==> src/rtl/l1_ingress_fifo_arb.sv <==
// Layer-1 ingress stage: four per-lane byte FIFOs merged by a round-robin
// arbiter into one registered output stream, with fill/overflow/idle status.
module l1_ingress_fifo_arb #(
    parameter int DATA_W   = 8,
    parameter int DEPTH    = 4,
    parameter int AFULL_TH = 3
) (
    input  logic              clk,
    input  logic              reset,
    input  logic [DATA_W-1:0] L1_in0,
    input  logic [DATA_W-1:0] L1_in1,
    input  logic [DATA_W-1:0] L1_in2,
    input  logic [DATA_W-1:0] L1_in3,
    input  logic              L1_valid0,
    input  logic              L1_valid1,
    input  logic              L1_valid2,
    input  logic              L1_valid3,
    input  logic              ready_in,
    output logic [DATA_W-1:0] data_out,
    output logic              valid_out,
    output logic [1:0]        out_lane,
    output logic [3:0]        empty,
    output logic [3:0]        almost_full,
    output logic [3:0]        overflow,
    output logic              idle
);
    localparam int PW = $clog2(DEPTH);
    localparam int CW = PW + 1;

    logic [DATA_W-1:0] lane_in [4];
    logic [3:0]        lane_valid;
    logic [DATA_W-1:0] mem [4][DEPTH];
    logic [PW-1:0]     wr_ptr [4];
    logic [PW-1:0]     rd_ptr [4];
    logic [CW-1:0]     count [4];
    logic [1:0]        last_grant;
    logic [1:0]        win;
    logic              have;
    logic              pop;
    logic [3:0]        pop_lane;
    logic [3:0]        wr_ok;
    logic [3:0]        drop;

    assign lane_in[0] = L1_in0;
    assign lane_in[1] = L1_in1;
    assign lane_in[2] = L1_in2;
    assign lane_in[3] = L1_in3;
    assign lane_valid = {L1_valid3, L1_valid2, L1_valid1, L1_valid0};

    // Candidates use registered counts, so a byte written this cycle waits an edge.
    always_comb begin
        have = 1'b0;
        win  = last_grant;
        for (int k = 1; k <= 4; k++) begin
            if (!have && count[2'(last_grant + 2'(k))] != '0) begin
                have = 1'b1;
                win  = 2'(last_grant + 2'(k));
            end
        end
    end

    assign pop = ready_in & have;

    always_comb begin
        pop_lane    = '0;
        wr_ok       = '0;
        drop        = '0;
        empty       = '0;
        almost_full = '0;
        for (int i = 0; i < 4; i++) begin
            pop_lane[i]    = pop && (win == 2'(i));
            wr_ok[i]       = lane_valid[i] && ((count[i] != CW'(DEPTH)) || pop_lane[i]);
            drop[i]        = lane_valid[i] && (count[i] == CW'(DEPTH)) && !pop_lane[i];
            empty[i]       = (count[i] == '0);
            almost_full[i] = (count[i] >= CW'(AFULL_TH));
        end
    end

    assign idle = (&empty) & ~valid_out;

    always_ff @(posedge clk) begin
        for (int i = 0; i < 4; i++) begin
            if (!reset && wr_ok[i]) begin
                mem[i][wr_ptr[i]] <= lane_in[i];
            end
        end
    end

    always_ff @(posedge clk) begin
        if (reset) begin
            for (int i = 0; i < 4; i++) begin
                wr_ptr[i] <= '0;
                rd_ptr[i] <= '0;
                count[i]  <= '0;
            end
            last_grant <= 2'd3;
            data_out   <= '0;
            valid_out  <= 1'b0;
            out_lane   <= 2'd0;
            overflow   <= 4'b0000;
        end else begin
            for (int i = 0; i < 4; i++) begin
                if (wr_ok[i]) begin
                    wr_ptr[i] <= wr_ptr[i] + PW'(1);
                end
                if (pop_lane[i]) begin
                    rd_ptr[i] <= rd_ptr[i] + PW'(1);
                end
                count[i] <= count[i] + CW'(wr_ok[i]) - CW'(pop_lane[i]);
                if (drop[i]) begin
                    overflow[i] <= 1'b1;
                end
            end
            valid_out <= pop;
            if (pop) begin
                data_out   <= mem[win][rd_ptr[win]];
                out_lane   <= win;
                last_grant <= win;
            end
        end
    end
endmodule

==> config.mk <==
export PLATFORM = ihp-sg13g2
export DESIGN_NAME = l1_ingress_fifo_arb
export DESIGN_NICKNAME = d
export VERILOG_FILES = /design/src/rtl/l1_ingress_fifo_arb.sv
export SDC_FILE = /design/constraint.sdc
export NUM_CORES = 1
export LEC_CHECK = 0
export ABC_AREA = 1
export BUFFER_PORTS_ARGS = -buffer_cell sg13g2_buf_2
export CORE_UTILIZATION = 65
export CTS_CLUSTER_DIAMETER = 60
export DETAILED_ROUTE_END_ITERATION = 16
export PLACE_DENSITY = 0.85
export SYNTH_ARGS = -nofsm -noshare
export SYNTH_HDL_FRONTEND = slang
export SYNTH_SLANG_ARGS = --single-unit
==> constraint.sdc <==
create_clock -name clk -period 4.5 [get_ports clk]
set_input_delay 0.9 -clock clk [delete_from_list [all_inputs] [get_ports clk]]
set_output_delay 0.9 -clock clk [all_outputs]
set_load 0.01 [all_outputs]
## Yosys cells after proc, flatten, opt, wreduce, memory -nomap -nowiden

Memory sizes are Yosys's and may differ from the RTL's. A register that Yosys moved wholly into a read port is not among the register bits.
Index checks and enable logic that the tools add are counted.

- Add/subtract/negate cells: 19
- Order comparisons: 13
- Equality and inequality tests: 11
- Muxes and demuxes: 68
- Bitwise gates (word level): 20
- Reductions and logical operators: 49

Operators with widths:

| cell | count |
|---|---|
| $mux 32 | 4 |
| $demux 8 s2 | 4 |
| $mux 8 | 6 |
| $mux 1 | 35 |
| $mux 2 | 14 |
| $logic_and 1x1->1 | 27 |
| $add 2x1->2 const B | 9 |
| $bmux 8 s2 | 1 |
| $ge 3x3->1 const B | 5 |
| $not 2->3 | 5 |
| $add 3x1->3 | 4 |
| $eq 3x3->1 const B | 4 |
| $ge 3x2->1 const B | 4 |
| $logic_not 3->1 | 4 |
| $lt 3x1->1 const B | 4 |
| $mux 3 | 4 |
| $ne 3x3->1 const B | 4 |
| $or 1x1->1 | 12 |
| $reduce_bool 3->1 | 4 |
| $sub 3x1->3 | 4 |
| $logic_not 1->1 | 8 |
| $add 2x2->2 const B | 2 |
| $eq 2x2->1 const B | 2 |
| $logic_or 1x1->1 | 4 |
| other kinds (5) | 6 |

- Register bits: 17
- Memory bits (writable): 156
- Input bits: 39
- Output and inout bits: 24
- Word-level logic and storage cells: 192
- Memories kept: 4

Memories:

| name | words | width | rd ports | clocked after Yosys merged registers in | write ports | line | text |
|---|---|---|---|---|---|---|---|
| mem | 4 | 32 | 1 | 0 | 4 | 32 | `logic [DATA_W-1:0] mem [4][DEPTH];` |
| count | 4 | 3 | 8 | 1 | 4 | 35 | `logic [CW-1:0] count [4];` |
| rd_ptr | 4 | 2 | 5 | 0 | 4 | 34 | `logic [PW-1:0] rd_ptr [4];` |
| wr_ptr | 4 | 2 | 4 | 0 | 4 | 33 | `logic [PW-1:0] wr_ptr [4];` |

## Longest topological paths before layout

Gate-level depths: netlist of run 1.
An unclocked memory read counts as a cell.

- Depth in word-level cells: 21
- Mapped depth: 24
- Depth with buffers taken out: 20

## Least setup slack after synthesis of run 1

Ideal clock, no wire load.

- Kind: input-to-reg
- From: input ready_in
- To: memory mem[2][10] (netlist name)
- Library setup time: 0.126 ns
- Arrival: 1.846 ns
- Data required time: 4.374 ns
- Slack: 2.527 ns
- Stages: 12
- Buffers on the path: 4
- Cell sequence: nand2b_1 > buf_4 > nor2_2 > buf_8 > nand2_2 > nand4_1 > nand2_2 > nor2_2 > nand3_1 > buf_4 > buf_8 > o21ai_1

RTL lines:

| what | line | text |
|---|---|---|
| start, declared | 18 | `input logic ready_in,` |
| end, declared | 32 |  |

==> out/results.md, run 1 <==
* **reg-to-reg critical path startpoint** last_grant[0]$_SDFFE_PP1P_
* **cell-by-cell trace of the critical path** xnor2_1 -> inv_2 -> nand3_1 -> nand2_2 -> nand2_2 -> nand2_2 -> nand2_1 -> nand3_1 -> nand2_2 -> inv_2 -> buf_1 -> nor2_2 -> nand2_2 -> nand3_1 -> nand2_2 -> nor2_2 -> nand3_1 -> buf_1 -> buf_1 -> o21ai_1
* **Starting Density** 66.8%
* **Critical Path Sink Type** register
* **Metal2 wire length** 16.4 mm
* **violations in the final reports** fanout limit
* **Tapcell Cnt** 0
* **post-route antenna net violation count** 0
* **Gate Count Post-Synth** 1077
* **routed wirelength normalized by instance count** 23.1 microns
* **number of CTS-inserted buffers** 49
* **worst setup margin** 1600 ps
* **number of remaining DRC errors** 0
* **type of the tightest min-delay check** reg -> reg
* **Final GP Congestion** 0.494
* **hold-fix buffers at CTS** 0
* **Worst Setup Path Type** reg -> reg
* **antenna violations before repair** 0
* **Finish-stage setup viols** 0
* **number of pins with negative max-slew slack in the final report** 0
* **DR WL Metal4** 1.70 mm
* **final period demand of the worst path** 2900 ps
* **flop and latch count out of synthesis** 175
* **first drt pass iteration count** 4
* **Starting DRT DRC Count** 609
* **top cells by area in the synthesized netlist** dfrbpq_1, nand2_1, o21ai_1, nand3_1, inv_1
* **final-stage net count** 1407
* **max-slew headroom at the worst pin** 82.9%
* **data arrival time of the worst path** 3130 ps
* **DR vias** 7892
* **CTS H-tree depth** 5
* **Worst-Skew Late Latency** 380 ps
* **root buffer cell** buf_8
* **cell with the biggest individual delay on the critical path** dfrbpq_1
* **Die Y-Extent** 194 microns
* **gr usage total** 11.6%
* **Critical Path Source Type** register
* **setup slack at placement** 1680 ps
* **die area** 37600 sq um
* **synthesis warning total** 1
* **CP Data Required Time** 4730 ps
* **result of the run** finished, violations left
* **number of buffers inserted to repair setup after CTS** 0
* **clock skew after layout** 9.52 ps
* **CTS sink count** 175
* **antenna cell count** 0
* **setup repair after global routing missed its margin** false
* **proportion of layout cells with a drive suffix above 1** 10.4%
* **critical path fanouts, max** 8
* **summed instance area of the synthesized netlist** 16400 sq um
* **Hold Vio Cnt, Final** 0
* **placeable core area** 24500 sq um
* **cell with the most instances after synthesis** nand2_1
* **most common library cells after synthesis** nand2_1, o21ai_1, dfrbpq_1
* **width of the chip** 194 microns
* **number of distinct library cells after synthesis** 28
* **pins over their fanout limit** 1
* **highest achievable clock rate** 345 MHz
* **total negative slack** 0 ps
* **I/O pins** 63
* **length of routed Metal3 wiring** 13.8 mm
* **sequential element share of the synthesized area** 52.3%
* **post-DP HPWL** 24.4 mm
* **maximum clock path buffer count** 3
* **commonest register cell after synthesis** dfrbpq_1
* **number of buffer cells added on primary ports** 62
* **syn_area_per_cell** 15.2 sq um
* **post-synthesis cell type with the largest combined area** dfrbpq_1
* **count of instances resized after the clock tree is built** 0
* **total global routing overflow** 0
* **ratio of final minimum period to clock period** 64.4%
* **largest net degree at the start of global routing** 17
* **actual transition at the worst max-transition pin** 428 ps
* **Hold Crit Start** mem[2][30]$_DFFE_PP_
* **final WL** 32.0 mm
* **vias in the first global route** 7833
* **row count** 41
* **peak per-stage delay on the critical path** 270 ps
* **clk slew on worst S/H paths** 30 ps
* **Vias per Instance** 5.71
* **first-pass GRT wire length** 50.4 mm
* **max-cap violations** 0
* **critical path startpoint** last_grant[0]$_SDFFE_PP1P_
* **layout overhead on the synthesized area** 17.8%
* **Critical Path Most Common Cell** nand2_2
* **portion of synthesized cell area occupied by the leading cell type** 52.3%
* **clock tree from TritonCTS** built
## final cells by class
class / count / area, sq um
multi-input cells: 721 / 6160
repair buffers: 136 / 1100
inverters: 110 / 613
flip-flops and latches: 175 / 8570
tie cells: 175 / 1270
fillers: 1033 / 5250
clock buffers: 49 / 1500
clock inverters: 15 / 81.6
## layer usage
layer	GRT usage, %	vias to the layer above	share of wire (%)
Metal1	-	4051	-
Metal2	28.7	3554	51
Metal3	17.9	276	43
Metal4	0.901	11	5.3
Metal5	0.0474	-	0.19
## sequential cells by signal (all words and copies together) (netlist names), named ones only
signal	cells
last_grant	2
data_out	8
overflow	4
mem	128
wr_ptr	8
valid_out	1
rd_ptr	8
count	12
out_lane	2
## placed cells by master (no fill, tap or decap), types with 16 or more instances in the layout
cell type,count
nand2_1,268
o21ai_1,177
dfrbpq_1,175
tiehi,175
inv_1,119
nand3_1,105
buf_1,74
buf_2,62
a21oi_1,54
buf_8,33
nor2_1,31
nor3_1,19
buf_16,16
## worst paths after layout
check                               to  slack (ps)  depth (start not counted)
setup / recovery  mem[0][23]$_DFFE_PP_        1600                         20
hold reg to reg   mem[2][30]$_DFFE_PP_         290                          2
hold / removal    mem[2][30]$_DFFE_PP_         290                          2
setup reg to reg  mem[0][23]$_DFFE_PP_        1600                         20
## critical path, delay by kind of cell, from the launching register on
| kind | cells | cell delay [ps] |
|---|---|---|
| AO/OA/AOI/OAI | 1 | 120 |
| XOR/XNOR | 1 | 220 |
| buffers and inverters | 5 | 670 |
| flip-flops | 1 | 270 |
| AND/OR/NAND/NOR | 13 | 1460 |
## cell families after synthesis
kind of cell	Yosys count	share of synthesized area, %
other	1	0.0443
buffers and inverters	180	10.1
AOI/OAI and AO/OA	238	13.3
and+or+nand+nor	469	23.0
DFF	175	52.3
xor gates and xnor gates	14	1.24
## stage by stage
stage / cell area (sq um) / std cells / hold slack [ps] / util (%)
floorplan: 17700 / 1251 / 267 / -
global placement: 17700 / 1317 / 277 / 72.2
detailed placement: 17700 / 1317 / 281 / 72.2
CTS: 19300 / 1381 / 290 / 78.6
global route: 19300 / 1381 / 301 / 78.6
finish: 19300 / 1381 / 287 / 78.6
Power of run 1 is not shown: default switching activity piles up to over one toggle a cycle in this logic, so the estimate is an artifact.
==> inputs of run 2 (changes only) <==
--- a/config.mk
+++ b/config.mk
@@ -7,10 +7,10 @@
 export LEC_CHECK = 0
 export ABC_AREA = 1
 export BUFFER_PORTS_ARGS = -buffer_cell sg13g2_buf_2
-export CORE_UTILIZATION = 65
+export CORE_UTILIZATION = 54
 export CTS_CLUSTER_DIAMETER = 60
 export DETAILED_ROUTE_END_ITERATION = 16
-export PLACE_DENSITY = 0.85
+export PLACE_DENSITY = 0.75
 export SYNTH_ARGS = -nofsm -noshare
 export SYNTH_HDL_FRONTEND = slang
 export SYNTH_SLANG_ARGS = --single-unit
==> constraint.sdc (replaced) <==
create_clock -name clk -period 2.55 [get_ports clk]
set_input_delay 0.51 -clock clk [delete_from_list [all_inputs] [get_ports clk]]
set_output_delay 0.51 -clock clk [all_outputs]
set_load 0.01 [all_outputs]
==> out/results.md, run 2 (synthesis gave the netlist of run 1 again) <==
* **clock tree from TritonCTS** built
* **DR vias** 7743
* **pins over their fanout limit** 1
* **final period demand of the worst path** 2370 ps
* **Worst Setup Path Type** reg -> reg
* **vias in the first global route** 7807
* **number of flip-flops in the largest register** 128
* **antenna cell count** 0
* **placeable core area** 29600 sq um
* **post-route antenna net violation count** 0
* **actual transition at the worst max-transition pin** 409 ps
* **clk slew on worst S/H paths** 30 ps
* **number of CTS-inserted buffers** 49
* **total negative slack** 0 ps
* **first-pass GRT wire length** 48.5 mm
* **total global routing overflow** 0
* **Tapcell Cnt** 0
* **width of the chip** 209 microns
* **first drt pass iteration count** 5
* **largest net degree at the start of global routing** 17
* **CTS H-tree depth** 5
* **hold-fix buffers at CTS** 0
* **routed wirelength normalized by instance count** 21.8 microns
* **critical path fanouts, max** 8
* **max-cap violations** 0
* **number of buffer cells added on primary ports** 62
* **maximum clock path buffer count** 3
* **type of the tightest min-delay check** reg -> reg
* **row count** 45
* **Die Y-Extent** 209 microns
* **result of the run** finished, violations left
* **highest achievable clock rate** 421 MHz
* **clock skew after layout** 5.36 ps
* **post-DP HPWL** 23.7 mm
* **I/O pins** 63
* **antenna violations before repair** 0
* **root buffer cell** buf_8
* **layout overhead on the synthesized area** 19.6%
* **number of pins with negative max-slew slack in the final report** 0
* **CTS sink count** 175
* **most common cell after layout, fill and taps aside** nand2_1
* **max-slew headroom at the worst pin** 83.7%
* **highest-count cells in the layout ignoring fill and taps** nand2_1, o21ai_1, dfrbpq_1, tiehi, inv_1
* **violations in the final reports** fanout limit
* **Hold Vio Cnt, Final** 0
* **Starting Density** 55.5%
* **Vias per Instance** 5.50
* **Final GP Congestion** 0.498
* **proportion of layout cells with a drive suffix above 1** 11.7%
* **Critical Path Source Type** register
* **worst setup margin** 177 ps
* **setup slack at placement** 200 ps
* **ratio of final minimum period to clock period** 93.1%
* **Starting DRT DRC Count** 441
* **Critical Path Sink Type** register
* **design area** 19600 sq um
* **Final Core Density** 66.3%
* **final-stage net count** 1435
* **final WL** 30.7 mm
* **Finish-stage setup viols** 0
* **CP Data Required Time** 2780 ps
* **setup repair after global routing missed its margin** false
* **die area** 43800 sq um
* **cell area reported after detailed placement** 17800 sq um
* **gr usage total** 9.35%
* **number of remaining DRC errors** 0
* **Worst-Skew Late Latency** 370 ps
* **data arrival time of the worst path** 2600 ps
-- run 2: worst max-delay path: stages (launching register included) --
cell      delay, ps
dfrbpq_1        280
xnor2_1         220
nand3_1         150
nand2_2          80
nand3_1         130
nand3_1          90
nand2_2         110
nor2_2          150
nand2_2         120
nand4_1          90
nand2_2         100
nor2_2          130
nand3_1         270
buf_2           190
o21ai_1         120
-- run 2: per-layer routing --
layer	vias up	wire, microns	global-route usage [%]
Metal1	4107	-	-
Metal2	3490	15900	22.7
Metal3	144	14000	15.5
Metal4	2	837	0.0301
Metal5	-	13	0
-- run 2: timing repair --
| item | CTS | global route |
|---|---|---|
| gates resized for setup | 0 | 4 |
| setup buffers | 0 | 19 |
| endpoints found under the setup margin | 0 | 34 |
-- run 2: area by class of cell --
class | count | area, sq um
fillers | 1517 | 9950
flip-flops and latches | 175 | 8570
multi-input cells | 721 | 6170
clock buffers | 49 | 1500
repair buffers | 164 | 1400
tie cells | 175 | 1270
inverters | 110 | 613
clock inverters | 15 | 81.6
-- run 2: metrics by stage --
stage                     std cells  hold slack [ps]
after CTS                      1390              290
after global routing           1409              297
after global placement         1326              277
final                          1409              288
after floorplan                1251              267
after detailed placement       1326              282
-- run 2: path summary, 6_finish.rpt --
path | end | cells after the start | slack, ps | startpoint
setup / recovery | mem[3][16]$_DFFE_PP_ | 14 | 180 | last_grant[0]$_SDFFE_PP1P_
hold / removal | mem[1][25]$_DFFE_PP_ | 2 | 290 | mem[1][25]$_DFFE_PP_
setup reg to reg | mem[3][16]$_DFFE_PP_ | 14 | 180 | last_grant[0]$_SDFFE_PP1P_
hold reg to reg | mem[1][25]$_DFFE_PP_ | 2 | 290 | mem[1][25]$_DFFE_PP_
Power of run 2 is left out for the same reason.
